--- config.mk ---
export PLATFORM = ihp-sg13g2
export DESIGN_NAME = dig_scan_ctrl
export DESIGN_NICKNAME = d
export VERILOG_FILES = /design/src/rtl/dig_scan_ctrl.sv
export SDC_FILE = /design/constraint.sdc
export NUM_CORES = 1
export LEC_CHECK = 0
export BUFFER_PORTS_ARGS = -buffer_cell sg13g2_buf_2
export CORE_MARGIN = 17
export CORE_UTILIZATION = 58
export CTS_CLUSTER_DIAMETER = 120
export DETAILED_ROUTE_END_ITERATION = 8
export PLACE_DENSITY_LB_ADDON = 0.05
export SYNTH_ARGS = -nofsm -noshare
export SYNTH_HDL_FRONTEND = slang
export SYNTH_SLANG_ARGS = --single-unit
--- constraint.sdc ---
create_clock -name clk -period 2.9 [get_ports clk]
set_clock_uncertainty 0.1 [all_clocks]
set_input_delay 0.725 -clock clk [delete_from_list [all_inputs] [get_ports clk]]
set_output_delay 0.725 -clock clk [all_outputs]
set_load 0.005 [all_outputs]
--- src/rtl/dig_scan_ctrl.sv ---
// Six-digit multiplexed display scanner: walks digits 1..6 at a CLK_DIV-cycle slot rate,
// with frame-coherent shadow registers, optional leading-zero blanking and a frame_done pulse.
module dig_scan_ctrl #(
  parameter int unsigned CLK_DIV = 50000
) (
  input  logic        clk,
  input  logic        rst,
  input  logic        en,
  input  logic [23:0] data_in,
  input  logic [5:0]  dp_in,
  input  logic        lzb,
  output logic [2:0]  ctrl,
  output logic [3:0]  code,
  output logic        dp,
  output logic        frame_done
);

  localparam int unsigned CNT_W  = (CLK_DIV > 2) ? $clog2(CLK_DIV) : 1;
  localparam int unsigned DATA_W = 24;
  localparam int unsigned DP_W   = 6;

  typedef enum logic {IDLE = 1'b0, SCAN = 1'b1} state_t;

  state_t              state_q, state_d;
  logic [CNT_W-1:0]    cnt_q, cnt_d;
  logic [2:0]          idx_q, idx_d;
  logic [DATA_W-1:0]   data_sh_q, data_sh_d;
  logic [DP_W-1:0]     dp_sh_q, dp_sh_d;
  logic                lzb_sh_q, lzb_sh_d;
  logic [2:0]          ctrl_q, ctrl_d;
  logic [3:0]          code_q, code_d;
  logic                dp_q, dp_d;
  logic                frame_done_q, frame_done_d;

  logic                tick;
  logic                load;
  logic [DATA_W-1:0]   upper_data;
  logic [DP_W-1:0]     dp_shift;
  logic                blank;

  always_ff @(posedge clk or posedge rst) begin
    if (rst) begin
      state_q      <= IDLE;
      cnt_q        <= '0;
      idx_q        <= 3'd1;
      data_sh_q    <= '0;
      dp_sh_q      <= '0;
      lzb_sh_q     <= 1'b0;
      ctrl_q       <= '0;
      code_q       <= '0;
      dp_q         <= 1'b0;
      frame_done_q <= 1'b0;
    end else begin
      state_q      <= state_d;
      cnt_q        <= cnt_d;
      idx_q        <= idx_d;
      data_sh_q    <= data_sh_d;
      dp_sh_q      <= dp_sh_d;
      lzb_sh_q     <= lzb_sh_d;
      ctrl_q       <= ctrl_d;
      code_q       <= code_d;
      dp_q         <= dp_d;
      frame_done_q <= frame_done_d;
    end
  end

  always_comb begin
    state_d      = state_q;
    cnt_d        = cnt_q;
    idx_d        = idx_q;
    data_sh_d    = data_sh_q;
    dp_sh_d      = dp_sh_q;
    lzb_sh_d     = lzb_sh_q;
    frame_done_d = 1'b0;
    ctrl_d       = '0;
    code_d       = '0;
    dp_d         = 1'b0;
    load         = 1'b0;
    tick         = (state_q == SCAN) && (cnt_q == CNT_W'(CLK_DIV - 1));

    unique case (state_q)
      IDLE: begin
        cnt_d = '0;
        idx_d = 3'd1;
        if (en) begin
          state_d = SCAN;
          load    = 1'b1;
        end
      end
      SCAN: begin
        if (!en) begin
          state_d = IDLE;
          cnt_d   = '0;
          idx_d   = 3'd1;
        end else if (tick) begin
          cnt_d = '0;
          if (idx_q == 3'd6) begin
            idx_d        = 3'd1;
            load         = 1'b1;
            frame_done_d = 1'b1;
          end else begin
            idx_d = idx_q + 3'd1;
          end
        end else begin
          cnt_d = cnt_q + CNT_W'(1);
        end
      end
      default: state_d = IDLE;
    endcase

    if (load) begin
      data_sh_d = data_in;
      dp_sh_d   = dp_in;
      lzb_sh_d  = lzb;
    end

    // Outputs are computed from next-state values so they register on the same edge as idx/state.
    upper_data = data_sh_d >> {idx_d - 3'd1, 2'b00};
    dp_shift   = dp_sh_d >> (idx_d - 3'd1);
    blank      = lzb_sh_d && (idx_d != 3'd1) && (upper_data == '0);

    if ((state_d == SCAN) && !blank) begin
      ctrl_d = idx_d;
      code_d = upper_data[3:0];
      dp_d   = dp_shift[0];
    end
  end

  assign ctrl       = ctrl_q;
  assign code       = code_q;
  assign dp         = dp_q;
  assign frame_done = frame_done_q;

endmodule
# Yosys cells after proc, flatten, opt, wreduce, memory -nomap -nowiden
# Index checks and enable logic that the tools add are counted.
word_totals:
  register_bits: 60
  mem_count: 0
  mem_bits_rw: 0
  romBits: 0
  input_bits: 34
  latch_bits: 0
classes:
  order_cmp: 0
  div_mod_pow: 0
  multipliers: 0
  reduce_logical: 6
  shift: 2
  n_eq_ne: 3
  n_mux: 19
  bitwise: 1
  addsub: 3
ops:
  columns: ["cell", "count"]
  rows:
  - ["$mux W16", 2]
  - ["$pmux W16 S2", 1]
  - ["$logic_not A24 Y1", 1]
  - ["$mux W24", 1]
  - ["$shr A24 B5 Y24", 1]
  - ["$add A16 B1 Y16 const B", 1]
  - ["$eq A16 B16 Y1 const B", 1]
  - ["$mux W3", 4]
  - ["$mux W1", 7]
  - ["$mux W6", 1]
  - ["$pmux W3 S2", 1]
  - ["$shr A6 B3 Y1", 1]
  - ["$logic_and A1 B1 Y1", 4]
  - ["$mux W4", 1]
  - ["$add A3 B1 Y3 const B", 1]
  - ["$eq A3 B3 Y1 const B", 1]
  - ["$ne A3 B1 Y1 const B", 1]
  - ["$sub A3 B1 Y3 const B", 1]
  - ["$pmux W1 S2", 1]
  - ["$logic_not A1 Y1", 1]
  - ["$not A1 Y1", 1]

# Logic depth before layout (Yosys ltp)
# Gate-level depths: netlist (run 1).
depth:
  word_depth: 12
  depth_mapped: 13
  ltp_nobuf: 10

# Least setup slack after synthesis (run 1)
# No wires, ideal clock.
synth_timing:
  kind: "input port to flip-flop"
  startpoint: "in en"
  endpoint: "reg dp_q, in the netlist dp"
  slack_ps: 671
  setup_time_ps: 141
  arrival_time_ps: 1989
  required_ps: 2659
  path_stages: 10
  path_cell_list: "nand2_1 -> buf_1 -> nor4_1 -> buf_2 -> o21ai_1 -> a221oi_1 -> a221oi_1 -> or3_1 -> nor4_2 -> a221oi_1"
synth_between:
  elab_chain_cells: 9
  word_cells_on_any_way: 18
  cone_classes: "1 x add/sub; 1 x eq/ne; 2 x shift; 9 x mux; 5 x reduce/logical"
synth_rtl:
  columns: ["item", "line", "text"]
  rows:
  - ["from (decl)", "8", "input logic en,"]
  - ["$mux W3, or another cell as far along", "91", "if (!en) begin"]
  - ["$pmux W3 S2 / $pmux W1 S2 (equally long branches)", "81", "unique case (state_q)"]
  - ["$sub A3 B1 Y3 / $mux W24 (equally long branches)", "118, 119, 111", null]
  - ["$shr A24 B5 Y24", "118", "upper_data = data_sh_d >> {idx_d - 3'd1, 2'b00};"]
  - ["$logic_not A24 Y1", "120", "blank = lzb_sh_d && (idx_d != 3'd1) && (upper_data == '0);"]
  - ["$logic_and A1 B1 Y1", "120", null]
  - ["$logic_not A1 Y1", "122", "if ((state_d == SCAN) && !blank) begin"]
  - ["$logic_and A1 B1 Y1", "122", null]
  - ["$mux W1 *", "122", null]
  - ["named net dp_d", "32", "logic dp_q, dp_d;"]
  - ["to (signal assigned)", "62", "dp_q <= dp_d;"]
  - ["to (decl)", "32", null]
# The timed path passes the listed nets; every way through them passes the cells marked *.

# Final worst setup path (run 1)
layout_timing:
  startpoint: "reg cnt_q[0]"
  endpoint: "reg dp_q, in the netlist dp"
layout_between:
  elab_chain_cells: 12
  word_cells_on_any_way: 21
  cone_classes: "1 x add/sub; 2 x eq/ne; 2 x shift; 10 x mux; 6 x reduce/logical"
layout_rtl:
  columns: ["item", "line", "text"]
  rows:
  - ["from (decl)", "25", "logic [CNT_W-1:0] cnt_q, cnt_d;"]
  - ["from (signal assigned)", "55", "cnt_q <= cnt_d;"]
  - ["$eq A16 B16 Y1 *", "79", "tick = (state_q == SCAN) && (cnt_q == CNT_W'(CLK_DIV - 1));"]
  - ["$logic_and A1 B1 Y1 *", "79", null]
  - ["$mux W3 / $mux W1 (equally long branches)", "95", "end else if (tick) begin"]
  - ["$mux W3 / $mux W1 (equally long branches)", "91", null]
  - ["$pmux W3 S2 / $pmux W1 S2 (equally long branches)", "81", null]
  - ["$sub A3 B1 Y3 / $mux W24 (equally long branches)", "118, 119, 111", null]
  - ["$shr A24 B5 Y24", "118", null]
  - ["$logic_not A24 Y1", "120", null]
  - ["$logic_and A1 B1 Y1", "120", null]
  - ["$logic_not A1 Y1", "122", null]
  - ["$logic_and A1 B1 Y1", "122", null]
  - ["$mux W1 *", "122", null]
  - ["named net dp_d", "32", null]
# Marks and branches as above.

==> flow_summary.ini, run 1 <==
[outcome]
status = finished with violations
violations = fanout limit

[sta]
timing.fmax_ghz = 0.402
layout_setup_ws_ns = 0.413
min_period_ns = 2.49
fin_crit_sh = 0.858
slew_headroom = 0.861
grt_setup_unrepaired = false
drv_fanout = 1
finalMaxSlewViolations = 0
finalSetupTns_ns = 0
setup_viol = 0
worstMarginPinSlew_ns = 0.348
hold_viol = 0
worst_hold_slack_ns = 0.210

[critical_path]
startpoint = cnt_q[0]
required_ns = 2.99
cp_max_fo = 7
crit_chain = nand4_1 > or4_1 > nor4_2 > nor2_2 > inv_4 > a221oi_1 > nor4_2 > a21oi_1 > nor4_2 > a221oi_1
worstReg2RegStart = cnt_q[0]
path_class = flip-flop to flip-flop
cp.arrival_ns = 2.58
cp-end-kind = flip-flop
slowest_stage = or4_1
path_buf_inv = 1
crit_top_cell = nor4_2
path_delay_family = simple AND/OR/NAND/NOR gates
slowest_delay_ns = 0.35
crit_path_start_kind = flip-flop

[place]
io_buffers = 42
gp_congestion = 0.552
pre_cts_ws_ns = 0.290
dp_hpwl_um = 9070

[floorplanning]
dieArea_um2 = 18600
io_pins = 43
chipHeight_um = 136
coreArea_um2 = 10000
fp.dieW_um = 136
taps = 0
rows = 26
start_util = 0.609

[yosys]
syn-cell-area_um2 = 6090
ys_warn_count = 1
synth_area_leaders = dfrbpq_1 (48%), mux2_1 (8.0%), o21ai_1 (4.3%)
synth_top_area_frac = 0.483
synth_nets = 395
avgSynthCellArea_um2 = 16.9
ys_ff_latch = 60
syn_inst = 361
yosysTopAreaCell = dfrbpq_1
yosysUniqueCellTypes = 33
ys_seq_area_frac = 0.483
synthFlopType = dfrbpq_1

[power_and_ir_drop]
leakagePower_nw = 231
power_mw = 2.02
power.density_nw_per_um2 = 291
vdd_drop_max_v = 0.00521

[clock_tree]
cts-resized-gates = 0
clk_latency_ns = 0.33
ctsRootBufferMaster = buf_4
postCtsSetupRepairBufs = 0
clockBufferDepth = 2
h-tree-depth = 4
cts_made_buffers = 17
cts.clk_slew.worst_paths_ns = 0.03
cts_tree = done
clkSinkCount = 60
cts_hold_buf = 0

[global_route]
grt_max_degree = 17
grt_pass1_vias = 2993
grt_pass1_wl_um = 18300
antenna_found_initial = 0
globalRoute.totalOverflow = 0
grt.total_usage = 0.0893

[detailed_routing]
route.metal3.wl_um = 5270
wl_um = 11400
metal4_wirelength_um = 525
drc_errors = 0
antenna_left = 0
drtPass1Iterations = 4
post_drt_wl_per_cell_um = 26.1
vias = 2931
metal2_length_um = 5600
avgViaCountPerCell = 6.72
drtIter0Drc = 212

[hold_path]
hp-start = data_sh_q[8]
hp-class = flip-flop to flip-flop

[layout]
n_antenna_cell = 0
drive_gt1_frac = 0.158
nNetsFinal = 468
area_delta_synth_final_pct = 13.9
final_core_util = 0.693

[job]
drv_cap = 0
-- layout by cell type, fill, tap and decap left out, drive strengths merged --
cell type and n:
o21ai 29, and2 9, or2 4, nor3 9, nand3b 1, mux2 27
nand2 27, or3 2, a21oi 20, inv 21, nor4 17, and4 2
nor2 36, or4 7, xnor2 7, buf 88, and3 2, nor2b 3
nand4 12, xor2 9, dfrbpq 60, a22oi 5, nand2b 9, a221oi 8
nand3 19, a21o 3
-- cell type report --
class	count	area [um2]
Fill cell	484	3070
Sequential cell	60	2940
Clock buffer	17	392
Timing Repair Buffer	71	595
Multi-Input combinational cell	267	2890
Clock inverter	4	21.8
Inverter	17	98.0
-- final timing paths --
path | slack, ns | cells after the start | end
worst max-delay path | 0.41 | 10 | dp
worst min-delay path | 0.21 | 2 | data_sh_q[8]
worst max register to register | 0.41 | 10 | dp
worst min register to register | 0.21 | 2 | data_sh_q[8]
max in group asynchronous | 1.54 | 5 | dp_sh_q[3]
min in group asynchronous | 0.63 | 2 | data_sh_q[22]
-- Yosys cell counts, types with 2 or more instances --
| cell | instances |
|---|---|
| inv_1 | 16 |
| xnor2_1 | 7 |
| a221oi_1 | 8 |
| buf_2 | 2 |
| o21ai_1 | 29 |
| nor4_2 | 5 |
| and4_1 | 2 |
| dfrbpq_1 | 60 |
| nor3_1 | 9 |
| or3_1 | 2 |
| nand2_1 | 27 |
| nand2b_1 | 9 |
| and2_1 | 9 |
| a21o_1 | 3 |
| mux2_1 | 27 |
| xor2_1 | 9 |
| a22oi_1 | 5 |
| nor2b_1 | 3 |
| nand4_1 | 12 |
| buf_4 | 3 |
| and3_1 | 2 |
| or4_1 | 7 |
| nor2_1 | 35 |
| a21oi_1 | 19 |
| nand3_1 | 19 |
| buf_1 | 11 |
| nor4_1 | 12 |
| or2_1 | 4 |
-- worst reg2reg max path, stage by stage, from the launching register on --
cell and delay, ns:
dfrbpq_1 0.23, nand4_1 0.30, or4_1 0.35, nor4_2 0.32, nor2_2 0.21, inv_4 0.08
a221oi_1 0.13, nor4_2 0.16, a21oi_1 0.10, nor4_2 0.24, a221oi_1 0.14
-- stage by stage --
step / instance area [um2] / instances
after detailed placement: 6520 / 415
after floorplan: 6090 / 361
final: 6930 / 436
after global routing: 6930 / 436
after global placement: 6520 / 415
after CTS: 6930 / 436
-- metal layers --
| layer | track usage | share of wire |
|---|---|---|
| Metal5 | 0 | 0 |
| Metal4 | 0.00253 | 0.046 |
| Metal3 | 0.147 | 0.46 |
| Metal2 | 0.216 | 0.49 |
-- sequential cells by signal, summed over array words and instances (netlist names) --
signal	cells
lzb_sh_q	1
cnt_q	16
dp_sh_q	6
idx_q	3
code	4
ctrl	3
frame_done	1
dp	1
state_q	1
data_sh_q	24
-- power breakdown --
group	internal, mW	switching, mW
sequential	1.19	0.0271
combinational	0.0742	0.0763
clock	0.419	0.228
-- logic make-up after synthesis --
logic type | share of synthesized area
buffers and inverters | 0.0432
xor gates and xnor gates | 0.0381
DFF | 0.483
AOI/OAI and AO/OA | 0.108
muxes | 0.0805
and+or+nand+nor | 0.247
No activity file was read; power rests on OpenSTA's default activity.
==> inputs of run 2 (changes only) <==
- CELL_PAD_IN_SITES_DETAIL_PLACEMENT: unset -> 1
- CELL_PAD_IN_SITES_GLOBAL_PLACEMENT: unset -> 1
- CORE_UTILIZATION: 58 -> 47
==> run 2 against run 1 <==
  * Critical endpoint unchanged
  * Largest cell class unchanged
  * The run still ends with fanout limit unresolved
  * Critical path type unchanged
  * Flip-flop and latch count did not move
  * Sequential power barely moved
  * Highest routed layer is now Metal5
  * Worst hold slack worse by 0.0024 ns
==> flow_summary.ini, run 2 (same netlist as run 1, synthesis figures left out) <==
[outcome]
status = finished with violations
violations = fanout limit

[place]
io_buffers = 42
dp_cells = 414
gp_congestion = 0.493
dp_hpwl_um = 9920

[layout]
multi_input_area_um2 = 2890
nNetsFinal = 467
nFillCells = 821
fin_cells = 435
area_delta_synth_final_pct = 13.8
regMostFlops = data_sh_q
ff_latch_area_um2 = 2940
largestRegisters = data_sh_q x24, cnt_q x16, dp_sh_q x6
final_core_util = 0.558
n_antenna_cell = 0
layout_commonest_cell = dfrbpq_1
drive_gt1_frac = 0.161
final_cell_mix = dfrbpq_1 (60), buf_2 (45), nor2_1 (35)
largest_reg_flops = 24

[global_route]
antenna_found_initial = 0
grt.total_usage = 0.0833
grt_pass1_wl_um = 20400
grt_pass1_vias = 3063
grt_max_degree = 17
globalRoute.totalOverflow = 0

[clock_tree]
cts.clk_slew.worst_paths_ns = 0.03
cts-resized-gates = 0
clk_latency_ns = 0.34
cts_hold_buf = 0
cts_tree = done
h-tree-depth = 4
clockBufferDepth = 2
ctsRootBufferMaster = buf_4
cts_made_buffers = 17
postCtsSetupRepairBufs = 0
clkSinkCount = 60

[sta]
drv_fanout = 1
timing.fmax_ghz = 0.410
slew_headroom = 0.848
finalMaxSlewViolations = 0
min_period_ns = 2.44
worst_hold_slack_ns = 0.207
grt_setup_unrepaired = false
finalSetupTns_ns = 0
setup_viol = 0
worstMarginPinSlew_ns = 0.382
hold_viol = 0
fin_crit_sh = 0.840

[floorplanning]
fp.dieW_um = 148
taps = 0
start_util = 0.490
dieArea_um2 = 21900
rows = 29
io_pins = 43
chipHeight_um = 148
coreArea_um2 = 12400

[hold_path]
hp-class = flip-flop to flip-flop

[critical_path]
cp-end-kind = flip-flop
required_ns = 3.00
crit_path_start_kind = flip-flop
cp.arrival_ns = 2.53
path_class = flip-flop to flip-flop
cp_max_fo = 7

[power_and_ir_drop]
p_comb_frac = 0.074
seq_power_share = 0.602
vdd_drop_max_v = 0.00260
leakagePower_nw = 339
power.density_nw_per_um2 = 292
netSwitchingFraction = 0.167
power_mw = 2.03
p_sw_uw = 338
p_clk_frac = 0.324
internal_power_mw = 1.69

[detailed_routing]
drc_errors = 0
antenna_left = 0
avgViaCountPerCell = 6.54
wl_um = 12600
drtIter0Drc = 251
drtPass1Iterations = 4
vias = 2847
post_drt_wl_per_cell_um = 29.0

[job]
drv_cap = 0
-- run 2: changes by cell type in the layout (fill, tap and decap cells not counted) --
cell	delta
buf_1	-2
buf_2	+1
-- run 2: power groups by stage --
stage | clock [mW] | combinational [mW] | sequential (mW)
6_report | 0.655 | 0.150 | 1.22
5_1_grt | 0.702 | 0.168 | 1.23
4_1_cts | 0.664 | 0.152 | 1.22
3_5_place_dp | 0 | 0.150 | 1.23
3_3_place_gp | 0 | 0.148 | 1.23
2_1_floorplan | 0 | 0.100 | 1.22
-- run 2: path summary, 6_finish.rpt --
path                              start           end  slack, ns  cells after the start
min                        data_sh_q[2]  data_sh_q[2]       0.21                      2
min in group asynchronous           rst      cnt_q[7]       0.61                      2
max reg2reg                    cnt_q[0]            dp       0.46                     10
max                            cnt_q[0]            dp       0.46                     10
max in group asynchronous           rst      cnt_q[3]       1.53                      4
min reg2reg                data_sh_q[2]  data_sh_q[2]       0.21                      2
-- run 2: final cells by class --
cell class / count / share of cell area
sequential: 60 / 0.424
multi-input combinational: 267 / 0.417
clock inverter: 4 / 0.00314
clock buffer: 17 / 0.0566
timing repair buffer: 70 / 0.0851
inverter: 17 / 0.0141
-- run 2: metrics by stage --
stage	setup WS, ns	cell area (um2)
final	0.464	6930
after global routing	0.226	6930
after CTS	0.463	6930
after detailed placement	0.345	6510
after global placement	0.442	6510
after floorplan	0.671	6090
-- run 2: critical path, cell delays in order, from the launching register on --
cell and delay [ns]:
dfrbpq_1 0.23, nand4_1 0.29, or4_1 0.35, or4_1 0.24, nand2_1 0.11, buf_1 0.21, a221oi_1 0.18, and2_1 0.12
or3_1 0.16, nor4_2 0.20, a221oi_1 0.12
-- run 2: metal layers --
metal / routed length [um] / share of wire / global-route usage / up-vias
Metal1: - / - / - / 1483
Metal2: 6710 / 0.53 / 0.212 / 1341
Metal3: 5750 / 0.46 / 0.130 / 21
Metal4: 155 / 0.012 / 0 / 2
Metal5: 12 / 0.00095 / 0 / -
